[config.mk]
export PLATFORM = asap7
export DESIGN_NAME = enc_mod_xor_seq
export DESIGN_NICKNAME = d
export VERILOG_FILES = /design/src/rtl/enc_pkg.sv /design/src/rtl/mod_reduce_serial.sv /design/src/rtl/enc_mod_xor_seq.sv
export SDC_FILE = /design/constraint.sdc
export NUM_CORES = 1
export LEC_CHECK = 0
export BUFFER_PORTS_ARGS = -buffer_cell BUFx3_ASAP7_75t_R
export CAP_MARGIN = 0
export CORE_AREA = 0.5 0.5 20.9 21.1
export CORNER = BC
export CTS_BUF_LIST = BUFx8_ASAP7_75t_R
export CTS_CLUSTER_SIZE = 10
export DETAILED_ROUTE_END_ITERATION = 8
export DIE_AREA = 0 0 21.4 21.6
export PLACE_DENSITY = 0.8
export REMOVE_ABC_BUFFERS = 1
export SETUP_SLACK_MARGIN = 10.0
export SLEW_MARGIN = 20
export SYNTH_ARGS = -nofsm -noshare
export SYNTH_HDL_FRONTEND = slang
export SYNTH_SLANG_ARGS = --single-unit
[constraint.sdc]
# times in ps, capacitances in fF
create_clock -name clk -period 980 [get_ports clk]
set_input_delay 245 -clock clk [delete_from_list [all_inputs] [get_ports clk]]
set_output_delay 245 -clock clk [all_outputs]
set_load 5 [all_outputs]
[src/rtl/enc_pkg.sv]
// Shared definitions for the Diffie-Hellman encryption datapath stages.
// Holds the job-control state type and the default operand widths that the
// exponentiation, encryption and decryption stages agree on.
package enc_pkg;

    // Default dividend/data width and modulus/key width.
    localparam int unsigned DefDw = 64;
    localparam int unsigned DefPw = 32;

    typedef enum logic [1:0] {
        StIdle,
        StRun,
        StDone
    } state_e;

endpackage

[src/rtl/mod_reduce_serial.sv]
// Bit-serial restoring reducer: computes dividend_i mod modulus_i, one
// dividend bit per clock, MSB first. There is no combinational divider.
//
// Ports:
//   clk        system clock, rising edge
//   rst        asynchronous active-high reset
//   start_i    clears the remainder and arms the bit counter
//   dividend_i dividend, held stable by the caller while reducing
//   modulus_i  non-zero modulus, held stable by the caller while reducing
//   rem_o      running remainder; final once the job has retired
//   valid_o    high in the cycle whose rising edge retires dividend bit 0,
//              so rem_o holds the final remainder from the next cycle on
module mod_reduce_serial
    import enc_pkg::*;
#(
    parameter int unsigned DW = DefDw,
    parameter int unsigned PW = DefPw
) (
    input  logic          clk,
    input  logic          rst,
    input  logic          start_i,
    input  logic [DW-1:0] dividend_i,
    input  logic [PW-1:0] modulus_i,
    output logic [PW-1:0] rem_o,
    output logic          valid_o
);

    localparam int unsigned CW = (DW > 1) ? $clog2(DW) : 1;
    localparam logic [CW-1:0] CntFirst = CW'(DW - 1);

    // The remainder is always below the modulus, so PW bits are enough to
    // store it; only the shifted trial value needs the extra bit.
    logic [PW-1:0] rem_q, rem_d;
    logic [CW-1:0] cnt_q, cnt_d;
    logic          active_q, active_d;
    logic [PW:0]   shifted;

    always_comb begin
        shifted  = {rem_q, dividend_i[cnt_q]};
        rem_d    = rem_q;
        cnt_d    = cnt_q;
        active_d = active_q;
        if (start_i) begin
            rem_d    = '0;
            cnt_d    = CntFirst;
            active_d = 1'b1;
        end else if (active_q) begin
            // Compare and subtract at PW+1 bits so a shifted-out MSB is not lost.
            if (shifted >= {1'b0, modulus_i}) begin
                rem_d = PW'(shifted - {1'b0, modulus_i});
            end else begin
                rem_d = shifted[PW-1:0];
            end
            cnt_d = cnt_q - CW'(1);
            if (cnt_q == '0) begin
                active_d = 1'b0;
            end
        end
    end

    always_ff @(posedge clk or posedge rst) begin
        if (rst) begin
            rem_q    <= '0;
            cnt_q    <= '0;
            active_q <= 1'b0;
        end else begin
            rem_q    <= rem_d;
            cnt_q    <= cnt_d;
            active_q <= active_d;
        end
    end

    assign rem_o   = rem_q;
    assign valid_o = active_q && (cnt_q == '0);

endmodule

[src/rtl/enc_mod_xor_seq.sv]
// Multi-cycle modular-key encryption stage: key = exp mod p via a bit-serial
// reducer, then ciphertext = zero-extended key ^ data. A zero modulus is
// reported as an error without iterating.
//
// Ports:
//   clk      system clock, rising edge
//   rst      asynchronous active-high reset
//   start_i  one-cycle request, only sampled while idle
//   exp_i    dividend (exponentiation result), DW bits
//   p_i      modulus, PW bits
//   data_i   plaintext / value to mask, DW bits
//   busy_o   high while a job is running or completing
//   done_o   one-cycle pulse when results are valid
//   err_o    zero-modulus flag; held until the next accepted start
//   key_o    exp mod p; held until the next accepted start
//   c_o      zero-extended key ^ data; held until the next accepted start
module enc_mod_xor_seq
    import enc_pkg::*;
#(
    parameter int unsigned DW = DefDw,
    parameter int unsigned PW = DefPw
) (
    input  logic          clk,
    input  logic          rst,
    input  logic          start_i,
    input  logic [DW-1:0] exp_i,
    input  logic [PW-1:0] p_i,
    input  logic [DW-1:0] data_i,
    output logic          busy_o,
    output logic          done_o,
    output logic          err_o,
    output logic [PW-1:0] key_o,
    output logic [DW-1:0] c_o
);

    state_e        state_q, state_d;
    logic [DW-1:0] exp_q, data_q, c_q, c_res;
    logic [PW-1:0] p_q, key_q, key_res, red_rem;
    logic          err_q;
    logic          accept, red_start, red_last, in_done;

    mod_reduce_serial #(
        .DW (DW),
        .PW (PW)
    ) u_reduce (
        .clk        (clk),
        .rst        (rst),
        .start_i    (red_start),
        .dividend_i (exp_q),
        .modulus_i  (p_q),
        .rem_o      (red_rem),
        .valid_o    (red_last)
    );

    always_comb begin
        state_d   = state_q;
        accept    = 1'b0;
        red_start = 1'b0;
        unique case (state_q)
            StIdle: begin
                if (start_i) begin
                    accept = 1'b1;
                    if (p_i == '0) begin
                        state_d = StDone;
                    end else begin
                        red_start = 1'b1;
                        state_d   = StRun;
                    end
                end
            end
            StRun: begin
                if (red_last) begin
                    state_d = StDone;
                end
            end
            StDone: begin
                state_d = StIdle;
            end
            default: begin
                state_d = StIdle;
            end
        endcase
    end

    // The reducer's remainder may be stale from an earlier job on the error
    // path, so the error flag masks it.
    always_comb begin
        key_res = err_q ? '0 : red_rem;
        c_res   = err_q ? '0 : (DW'(key_res) ^ data_q);
    end

    always_ff @(posedge clk or posedge rst) begin
        if (rst) begin
            state_q <= StIdle;
            exp_q   <= '0;
            p_q     <= '0;
            data_q  <= '0;
            err_q   <= 1'b0;
            key_q   <= '0;
            c_q     <= '0;
        end else begin
            state_q <= state_d;
            if (accept) begin
                exp_q  <= exp_i;
                p_q    <= p_i;
                data_q <= data_i;
                err_q  <= (p_i == '0);
            end
            if (state_q == StDone) begin
                key_q <= key_res;
                c_q   <= c_res;
            end
        end
    end

    // Results are presented straight from the reducer during the done cycle
    // and from the holding registers afterwards.
    assign in_done = (state_q == StDone);
    assign busy_o  = (state_q != StIdle);
    assign done_o  = in_done;
    assign err_o   = err_q;
    assign key_o   = in_done ? key_res : key_q;
    assign c_o     = in_done ? c_res : c_q;

endmodule

==> results of run 1 <==
[worst paths after layout]
kind	startpoint	endpoint	slack, ps	cells after the start
setup / recovery	state_q[1]	c_o[3]	238	6
hold / removal	c_q[27]	c_q[27]	37	1
setup reg to reg	u_reduce.cnt_q[1]	u_reduce.rem_o[22]	390	19
hold reg to reg	c_q[27]	c_q[27]	37	1
max in group asynchronous	rst	c_q[19]	604	5
min in group asynchronous	rst	data_q[52]	182	2
[layout by cell type (no fill, tap or decap), types with 15 or more instances in the layout]
| cell type | synthesis | final |
|---|---|---|
| INVx1 | 77 | 83 |
| NOR2x1 | 23 | 23 |
| AND4x1 | 22 | 22 |
| AO22x1 | 15 | 15 |
| OA21x2 | 177 | 177 |
| OR3x1 | 111 | 111 |
| OAI22x1 | 35 | 35 |
| AND3x1 | 31 | 31 |
| MAJx2 | 24 | 24 |
| DFFASRHQNx1 | 298 | 298 |
| OAI21x1 | 73 | 73 |
| TIEHIx1 | 1 | 298 |
| AO21x1 | 63 | 63 |
| BUFx8 | 0 | 40 |
| OA211x2 | 26 | 26 |
| BUFx3 | 4 | 266 |
| AO221x1 | 21 | 21 |
| AND2x2 | 54 | 54 |
| NAND2x1 | 195 | 194 |
| XNOR2x2 | 76 | 76 |
[per-stage QoR]
stage / power (mW) / hold WS (ps)
after floorplan: 2.044 / 45.23
after global placement: 2.150 / 36.22
after detailed placement: 2.167 / 36.41
after CTS: 2.515 / 36.86
after global routing: 2.599 / 37.57
final: 2.521 / 36.89
[area by class of cell]
type                       instances  area share (%)
clock buffer                      40           2.535
clock inverter                    13          0.2430
inverter                          78           1.268
multi-input combinational       1022           39.65
sequential                       298           40.93
tap                              152           1.606
tie                              298           4.722
timing repair buffer             273           9.053
[kinds of logic after synthesis]
kind of cell / count (synthesis)
AO/OA/AOI/OAI: 440
flip-flops: 298
other: 1
XOR/XNOR: 89
adder cells (fa/ha/maj): 25
buffers and inverters: 189
AND/OR/NAND/NOR: 468
[registers in the layout (all words and copies together) (netlist names)]
register,count
c_q,64
u_reduce.cnt_q,6
err_o,1
u_reduce.rem_o,32
data_q,64
state_q,2
exp_q,64
key_q,32
p_q,32
u_reduce.active_q,1
[power groups by stage]
| stage | sequential [mW] | combinational, mW | clock, mW |
|---|---|---|---|
| finish | 0.830 | 1.34 | 0.348 |
| global route | 0.841 | 1.39 | 0.366 |
| CTS | 0.829 | 1.34 | 0.351 |
| detailed placement | 0.837 | 1.33 | 0 |
| global placement | 0.834 | 1.32 | 0 |
| floorplan | 0.828 | 1.22 | 0 |
[metal layers]
layer | up-vias | global-route usage (%)
M7 | - | 0
M6 | 0 | 0
M5 | 3 | 3.437
M3 | 1151 | 27.71
M4 | 223 | 3.010
M1 | 5886 | -
M2 | 9167 | 30.08
==> qor.txt, run 1 <==
Clk sink count - 298
CP max FO - 65
Internal power - 1.604 mW
H-tree level count - 2
Worst clock skew - 4.505 ps
Hold-fix buffers, CTS - 0
Root buf cell - BUFx8
Max Transition Viols Final - 0
Worst path most repeated cell - BUFx3
Hold Fails Final Rpt - 0
Post-synthesis compound-gate area fraction - 21.22%
Switching power - 0.9164 mW
Vias in the first global route - 15140
Area occupied by multi-input gates - 109.4 µm²
Synth area leader - DFFASRHQNx1
Vias - 16430
Drt wl/cell - 2.300 µm
Crit. End Element - output port
Final worst path period share - 75.74%
Final net count - 2172
Core Region - 417.7 µm²
Clock Path Buffers - 3
Worst Setup Slack post-DPL - 325.6 ps
Largest cells by area after synthesis - DFFASRHQNx1 48%, OA21x2 7.7%, NAND2x1 7.3%, XNOR2x2 5.2%, OR3x1 4.1%
Worst setup margin - 237.7 ps
First-pass GRT wire length - 7.855 mm
Critical Path, Cell by Cell - INVx1 > NAND2x2 > INVx3 > BUFx3 > OAI22x1 > BUFx3
Tmin final - 742.3 ps
RSZ-0062 raised after global routing - false
WL M2 - 1.712 mm
Slowest cell delay on critical path - 105 ps
Status - completed
Commonest cells post-synth - 298 x DFFASRHQNx1, 195 x NAND2x1, 177 x OA21x2
Crit Path Class - reg2out
Syn avg cell area - 0.1551 µm²
M3 WL - 2.541 mm
Largest family of logic cells by synthesized area - compound AO/OA/AOI/OAI gates
M4 Wirelength - 535 µm
Async SR Flop Fraction - 100.0%
DRC - 0
Die area - 462.2 µm²
Layout fillers - 2131
Drt first pass iters - 4
Cell Pwr Density - 9133 nW/µm²
DR iter-0 viols - 349
Post-DR vias/cell - 7.557
Critical Path Source Type - register
Synth Instances - 1510
ANT nets after route - 0
Crit path DAT - 497 ps
Pleak - 147.4 nW
Synth top area share - 48.25%
Cell family with most CP delay - buffers and inverters
CP bufs+invs - 4
Hold crit path type - reg2reg
Clock share of power - 13.8%
Diodes inserted - 0
Sequential share of power - 32.9%
IO Count - 262
Max Cap Viol - 0
Cell area after placement - 267.7 µm²
Die height - 21.60 µm
CTS tree - done
Placer Congestion - 0.5702
Highest Signal Layer - M6
Sw Ratio - 36.35%
Post-synthesis simple-gate area fraction - 17.91%
Seq/Total Area, Yosys - 48.25%
Worst Tran Pin Value - 251.1 ps
Clock latency on the worst-skew pair - 63 ps
Largest net degree at the start of global routing - 144
Post-route insts no fill - 2174
Final Util - 66.08%
Critical-path top delay cell - INVx3
Final setup viols - 0
Setup bufs post-CTS - 0
CTS resizes - 0
VDD IR max - 2.852 mV
Share of layout cells above drive strength 1 - 35.26%
Synth cell types - 40
Placed wire-length estimate - 3.471 mm
#FFs+latches synth - 298
Placed Cells incl. Taps - 2119
Post-Syn Area - 234.1 µm²
Max_slew headroom - 21.55%
Wirelength, routed - 5.001 mm
# port buffers - 261
GRT overflow - 0
Adder-Cell Fraction of Synth Area - 1.432%
Xor-xnor portion of the synthesized cell area - 6.121%
Number of placement rows - 76
GRT Overall Usage - 13.08%
CP required - 735 ps
Chip width - 21.40 µm
Setup TNS - 0 ps
Final instance area - 276.0 µm²
Initial core utilization - 56.05%
Maximum clock frequency - 1.347 GHz
Count leader, synth - DFFASRHQNx1
Seq. cell area - 113.0 µm²
Gate power share - 53.3%
Clk slew on worst S/H paths - 11 ps
Most used DFF post-synth - DFFASRHQNx1
Synth Warn # - 1
CTS Buf Count - 37
P&R area growth vs syn - 17.89%
Note: power is estimated with default switching activity, not from simulation.
==> run 2, diff against run 1 <==
==> constraint.sdc (replaced) <==
# times in ps, capacitances in fF
create_clock -name clk -period 750 [get_ports clk]
set_input_delay 187.5 -clock clk [delete_from_list [all_inputs] [get_ports clk]]
set_output_delay 187.5 -clock clk [all_outputs]
set_load 5 [all_outputs]
==> qor.txt, run 2 (synthesis results as in run 1) <==
Hold Fails Final Rpt - 0 (unchanged)
R2R cell count - 20 (was 19)
Status - completed (unchanged)
Critical Path, Cell by Cell - BUFx3 > INVx1 > OA211x2 > OA21x2 > OR5x1 > OA211x2 > OR3x1 > FAx1 > NOR2x1 > AO221x1 > AO221x1 > AO22x1 > AO21x1 > AO221x1 > AO21x1 > AO21x1 > XOR2x2 > OA21x2 > XNOR2x1 > AO22x1 (was INVx1 > NAND2x2 > INVx3 > BUFx3 > OAI22x1 > BUFx3)
Die area - 462.2 µm² (unchanged)
IO Count - 262 (unchanged)
Max Transition Viols Final - 0 (unchanged)
Worst clock skew - 4.279 ps (was 4.505 ps)
Layout fillers - 2099 (was 2131)
CP max FO - 45 (was 65)
Area occupied by multi-input gates - 109.4 µm² (unchanged)
CTS Buf Count - 36 (was 37)
Hold Crit Start - c_q[1] (was c_q[27])
Critical-path top delay cell - INVx1 (was INVx3)
Crit Path Class - reg2reg (was reg2out)
Setup bufs post-CTS - 0 (unchanged)
Final setup viols - 0 (unchanged)
Worst R2R End - u_reduce.rem_o[22] (unchanged)
Max_slew headroom - 15.77% (was 21.55%)
Wirelength, routed - 5.054 mm (was 5.001 mm)
Hold crit path type - reg2reg (unchanged)
Drt first pass iters - 4 (unchanged)
CTS resizes - 0 (unchanged)
Clock Path Buffers - 3 (unchanged)
CP required - 798 ps (was 735 ps)
Clock latency on the worst-skew pair - 63 ps (about the same)
Crit. End Element - register (was output port)
Sw Ratio - 36.32% (was 36.35%)
Final net count - 2170 (was 2172)
Worst setup margin - 124.1 ps (was 237.7 ps)
DRC - 0 (unchanged)
P&R area growth vs syn - 17.36% (was 17.89%)
Critical Path Source Type - register (unchanged)
Clk sink count - 298 (unchanged)
Maximum clock frequency - 1.598 GHz
Hold path depth - 1 (unchanged)
Internal power - 2.092 mW (was 1.604 mW)
Clk slew on worst S/H paths - 11 ps (about the same)
ANT nets after route - 0 (unchanged)
Critical R2R Launch - u_reduce.cnt_q[0] (was u_reduce.cnt_q[1])
CTS tree - done (unchanged)
Setup TNS - 0 ps (unchanged)
Worst Hold End - c_q[1] (was c_q[27])
Crit path DAT - 674 ps (was 497 ps)
Worst Tran Pin Value - 269.5 ps (was 251.1 ps)
Sequential share of power - 33.1% (was 32.9%)
GRT Overall Usage - 13.13% (was 13.08%)
Worst Setup Slack post-DPL - 130.4 ps (was 325.6 ps)
Number of placement rows - 76 (unchanged)
Final instance area - 274.8 µm² (was 276.0 µm²)
H-tree level count - 2 (unchanged)
GRT overflow - 0 (unchanged)
Leading registers by flop count - c_q: 64 flops, data_q: 64 flops, exp_q: 64 flops (unchanged)
Cell Pwr Density - 11960 nW/µm² (was 9133 nW/µm²)
Flop2flop setup slack - 124 ps (was 390 ps)
Initial core utilization - 56.05% (unchanged)
Cell area after placement - 267.5 µm² (was 267.7 µm²)
First-pass GRT wire length - 7.834 mm (was 7.855 mm)
RSZ-0062 raised after global routing - false (unchanged)
Post-DR vias/cell - 7.647 (was 7.557)
Drt wl/cell - 2.333 µm (was 2.300 µm)
Tmin final - 625.9 ps
Slowest cell delay on critical path - 61 ps (was 105 ps)
Switching power - 1.193 mW (was 0.9164 mW)
VDD IR max - 3.234 mV (was 2.852 mV)
DR iter-0 viols - 459 (was 349)
Final worst path period share - 83.46%
Placed wire-length estimate - 3.498 mm (was 3.471 mm)
Largest net degree at the start of global routing - 132 (was 144)
Most frequent cells in the layout - 298 x DFFASRHQNx1, 298 x TIEHIx1, 266 x BUFx3 (unchanged)
Cell family with most CP delay - compound AO/OA/AOI/OAI gates (was buffers and inverters)
Seq. cell area - 113.0 µm² (unchanged)
Vias - 16560 (was 16430)
Chip width - 21.40 µm (unchanged)
Diodes inserted - 0 (unchanged)
Share of layout cells above drive strength 1 - 35.15% (was 35.26%)
# port buffers - 261 (unchanged)
Max Cap Viol - 0 (unchanged)
Clock share of power - 13.6% (was 13.8%)
CP bufs+invs - 2 (was 4)
Pleak - 146.1 nW (was 147.4 nW)
Vias in the first global route - 15060 (was 15140)
Die height - 21.60 µm (unchanged)
Root buf cell - BUFx8 (unchanged)
Core Region - 417.7 µm² (unchanged)
Hold-fix buffers, CTS - 0 (unchanged)
Placer Congestion - 0.5704 (was 0.5702)
Gate power share - 53.4% (was 53.3%)
[run 2: cell count changes in the layout (fill, tap and decap cells not counted)]
cell     change
INVx1        -3
INVx2        -1
BUFx16f      -4
INVx3        -3
BUFx6f       +3
[run 2: layout make-up]
type	count	share of cell area, %
flip-flops and latches	298	41.11
multi-input cells	1022	39.83
repair buffers	272	8.787
tie cells	298	4.744
clock buffers	40	2.547
well taps	152	1.613
inverters	78	1.273
clock inverters	6	0.09551
[run 2: power groups by stage]
stage                     logic, mW  registers (mW)  clock network [mW]
final                          1.75            1.09               0.445
after global routing           1.81            1.10               0.467
after CTS                      1.74            1.09               0.448
after detailed placement       1.73            1.10                   0
after global placement         1.71            1.09                   0
after floorplan                1.59            1.08                   0
[run 2: how the worst max path moves through the flow]
stage | slack, ps | startpoint | depth (start not counted) | to
finish | 124 | u_reduce.cnt_q[0] | 20 | u_reduce.rem_o[22]
global placement | 143 | u_reduce.cnt_q[0] | 20 | u_reduce.rem_o[22]
floorplan | -96 | state_q[1] | 4 | c_o[0]
detailed placement | 130 | u_reduce.cnt_q[0] | 20 | u_reduce.rem_o[22]
CTS | 128 | u_reduce.cnt_q[0] | 20 | u_reduce.rem_o[22]
global route | 105 | u_reduce.cnt_q[0] | 20 | u_reduce.rem_o[22]
[run 2: through the flow]
| step | power [mW] | hold slack [ps] | instances | utilization, % |
|---|---|---|---|---|
| 6_report | 3.285 | 36.67 | 2166 | 65.78 |
| 5_1_grt | 3.383 | 37.43 | 2166 | 65.78 |
| 3_3_place_gp | 2.805 | 36.16 | 2120 | 64.04 |
| 2_1_floorplan | 2.671 | 45.23 | 1696 | - |
| 4_1_cts | 3.276 | 36.68 | 2166 | 65.78 |
| 3_5_place_dp | 2.832 | 36.42 | 2120 | 64.04 |
[run 2: metal layers]
layer / vias up / global-route usage [%] / wire (µm)
M3: 1210 / 27.72 / 2584
M4: 227 / 3.136 / 568
M7: - / 0 / 0
M5: 0 / 3.287 / 206
M6: 0 / 0 / 0
M2: 9251 / 30.33 / 1695
M1: 5875 / - / -
==> run 3, diff against run 2 <==
--- a/config.mk
+++ b/config.mk
@@ -7,13 +7,13 @@
 export LEC_CHECK = 0
 export BUFFER_PORTS_ARGS = -buffer_cell BUFx3_ASAP7_75t_R
 export CAP_MARGIN = 0
-export CORE_AREA = 0.5 0.5 20.9 21.1
+export CORE_AREA = 0.5 0.5 21.5 21.7
 export CORNER = BC
 export CTS_BUF_LIST = BUFx8_ASAP7_75t_R
 export CTS_CLUSTER_SIZE = 10
 export DETAILED_ROUTE_END_ITERATION = 8
-export DIE_AREA = 0 0 21.4 21.6
-export PLACE_DENSITY = 0.8
+export DIE_AREA = 0 0 22 22.2
+export PLACE_DENSITY = 0.79
 export REMOVE_ABC_BUFFERS = 1
 export SETUP_SLACK_MARGIN = 10.0
 export SLEW_MARGIN = 20
==> constraint.sdc (replaced) <==
# times in ps, capacitances in fF
create_clock -name clk -period 570 [get_ports clk]
set_input_delay 142.5 -clock clk [delete_from_list [all_inputs] [get_ports clk]]
set_output_delay 142.5 -clock clk [all_outputs]
set_load 5 [all_outputs]
==> qor.txt, run 3 (synthesis results as in run 1) <==
Clock latency on the worst-skew pair - 63 ps (about the same)
Hold-fix buffers, CTS - 0 (unchanged)
CP required - 617 ps (was 798 ps)
CP max FO - 15 (was 45)
Placed Cells incl. Taps - 2143 (was 2120)
Wirelength, routed - 5.243 mm (was 5.054 mm)
Core Region - 441.2 µm² (was 417.7 µm²)
DR iter-0 viols - 347 (was 459)
Maximum clock frequency - 1.863 GHz (was 1.598 GHz)
Pleak - 150.0 nW (was 146.1 nW)
Vias - 16660 (was 16560)
Initial core utilization - 53.06% (was 56.05%)
M4 Wirelength - 606 µm (was 568 µm)
Number of placement rows - 78 (was 76)
Crit Path Class - reg2reg (unchanged)
Post-DR vias/cell - 7.564 (was 7.647)
Share of layout cells above drive strength 1 - 35.92% (was 35.15%)
First-pass GRT wire length - 8.141 mm (was 7.834 mm)
Setup bufs post-CTS - 0 (unchanged)
Clk sink count - 298 (unchanged)
Leading registers by flop count - c_q: 64 flops, data_q: 64 flops, exp_q: 64 flops (unchanged)
Final net count - 2193 (was 2170)
Cell Pwr Density - 15670 nW/µm² (was 11960 nW/µm²)
IO Count - 262 (unchanged)
Root buf cell - BUFx8 (unchanged)
ANT nets after route - 0 (unchanged)
Vias in the first global route - 15270 (was 15060)
DRC - 0 (unchanged)
P&R area growth vs syn - 18.95% (was 17.36%)
Final instance area - 278.5 µm² (was 274.8 µm²)
Crit. End Element - register (unchanged)
Die area - 488.4 µm² (was 462.2 µm²)
Final setup viols - 0 (unchanged)
Worst Setup Slack post-DPL - 42.11 ps (was 130.4 ps)
Cell area after placement - 269.4 µm² (was 267.5 µm²)
Hold Fails Final Rpt - 0 (unchanged)
RSZ-0062 raised after global routing - false (unchanged)
Drt first pass iters - 4 (unchanged)
Worst clock skew - 4.067 ps (was 4.279 ps)
GRT Overall Usage - 12.92% (was 13.13%)
WHS - 36.71 ps (was 36.67 ps)
Max Transition Viols Final - 0 (unchanged)
Critical Path Source Type - register (unchanged)
Crit path DAT - 584 ps (was 674 ps)
Max Cap Viol - 0 (unchanged)
CTS tree - done (unchanged)
# port buffers - 261 (unchanged)
Clock Path Buffers - 3 (unchanged)
Hold crit path type - reg2reg (unchanged)
H-tree level count - 2 (unchanged)
Status - completed (unchanged)
Tmin final - 536.7 ps (was 625.9 ps)
Max_slew headroom - 37.08% (was 15.77%)
Diodes inserted - 0 (unchanged)
Worst setup margin - 33.27 ps (was 124.1 ps)
WL M2 - 1.770 mm (was 1.695 mm)
Final worst path period share - 94.16% (was 83.46%)
Most frequent cells in the layout - 298 x DFFASRHQNx1, 298 x TIEHIx1, 283 x BUFx3 (was 298 x DFFASRHQNx1, 298 x TIEHIx1, 266 x BUFx3)
Chip width - 22 µm (was 21.40 µm)
GRT overflow - 0 (unchanged)
Worst Tran Pin Value - 201.3 ps (was 269.5 ps)
Post-route insts no fill - 2202 (was 2166)
Die height - 22.20 µm (was 21.60 µm)
M3 WL - 2.654 mm (was 2.584 mm)
VDD IR max - 4.622 mV (was 3.234 mV)
Drt wl/cell - 2.381 µm (was 2.333 µm)
CTS resizes - 0 (unchanged)
Clk slew on worst S/H paths - 11 ps (about the same)
Largest net degree at the start of global routing - 111 (was 132)
Placer Congestion - 0.5785 (was 0.5704)
CTS Buf Count - 37 (was 36)
Placed wire-length estimate - 3.721 mm (was 3.498 mm)
-- run 3: changes by cell type in the layout (fill, tap and decap cells not counted) --
cell,change
BUFx3,+17
BUFx16f,+3
INVx2,+1
BUFx6f,+2
BUFx8,+3
INVx3,+1
INVx1,+5
-- run 3: layout make-up --
| cell class | count | area [µm²] |
|---|---|---|
| sequential | 298 | 113.0 |
| inverter | 78 | 3.499 |
| clock buffer | 43 | 7.523 |
| tie | 298 | 13.03 |
| clock inverter | 13 | 0.6124 |
| tap | 156 | 4.549 |
| timing repair buffer | 294 | 26.89 |
| multi-input combinational | 1022 | 109.4 |
| fill | 2258 | 162.7 |
-- run 3: per-stage QoR --
step | setup TNS [ps] | total power, mW | utilization, %
5_1_grt | 0 | 4.498 | 63.12
4_1_cts | 0 | 4.355 | 62.90
3_3_place_gp | 0 | 3.704 | 61.06
3_5_place_dp | 0 | 3.737 | 61.06
2_1_floorplan | -77802 | 3.514 | -
6_report | 0 | 4.363 | 63.12
-- run 3: path summary, 6_finish.rpt --
kind	slack [ps]	depth (start not counted)	start	end
min in group asynchronous	79	2	rst	data_q[45]
worst min register to register	37	1	c_q[28]	c_q[28]
worst min-delay path	37	1	c_q[28]	c_q[28]
max in group asynchronous	346	5	rst	c_q[37]
worst max-delay path	33	20	u_reduce.cnt_q[1]	u_reduce.rem_o[22]
worst max register to register	33	20	u_reduce.cnt_q[1]	u_reduce.rem_o[22]
-- run 3: per-layer routing --
layer	vias to the layer above	share of wire [%]	track usage, %
M2	9286	34	30.41
M6	0	0	0
M7	-	0	0
M4	201	12	3.089
M3	1238	51	26.84
M1	5930	-	-
M5	2	4.0	3.143
-- run 3: critical path: stages, from the launching register on --
cell	delay (ps)
DFFASRHQNx1	48
BUFx3	27
NAND2x1	8
OA211x2	26
OA21x2	17
OR5x1	30
OA211x2	31
OR3x1	28
FAx1	32
NOR2x1	16
AO221x1	25
AO221x1	24
AO22x1	26
AO21x1	23
AO221x1	29
AO21x1	29
AO21x1	22
XOR2x2	24
OA21x2	17
XNOR2x1	15
AO22x1	17
-- run 3: power by group --
part,internal [mW],switching [mW]
clock,0.345,0.273
combinational,1.34,0.983
sequential,1.10,0.324
total,2.78,1.58
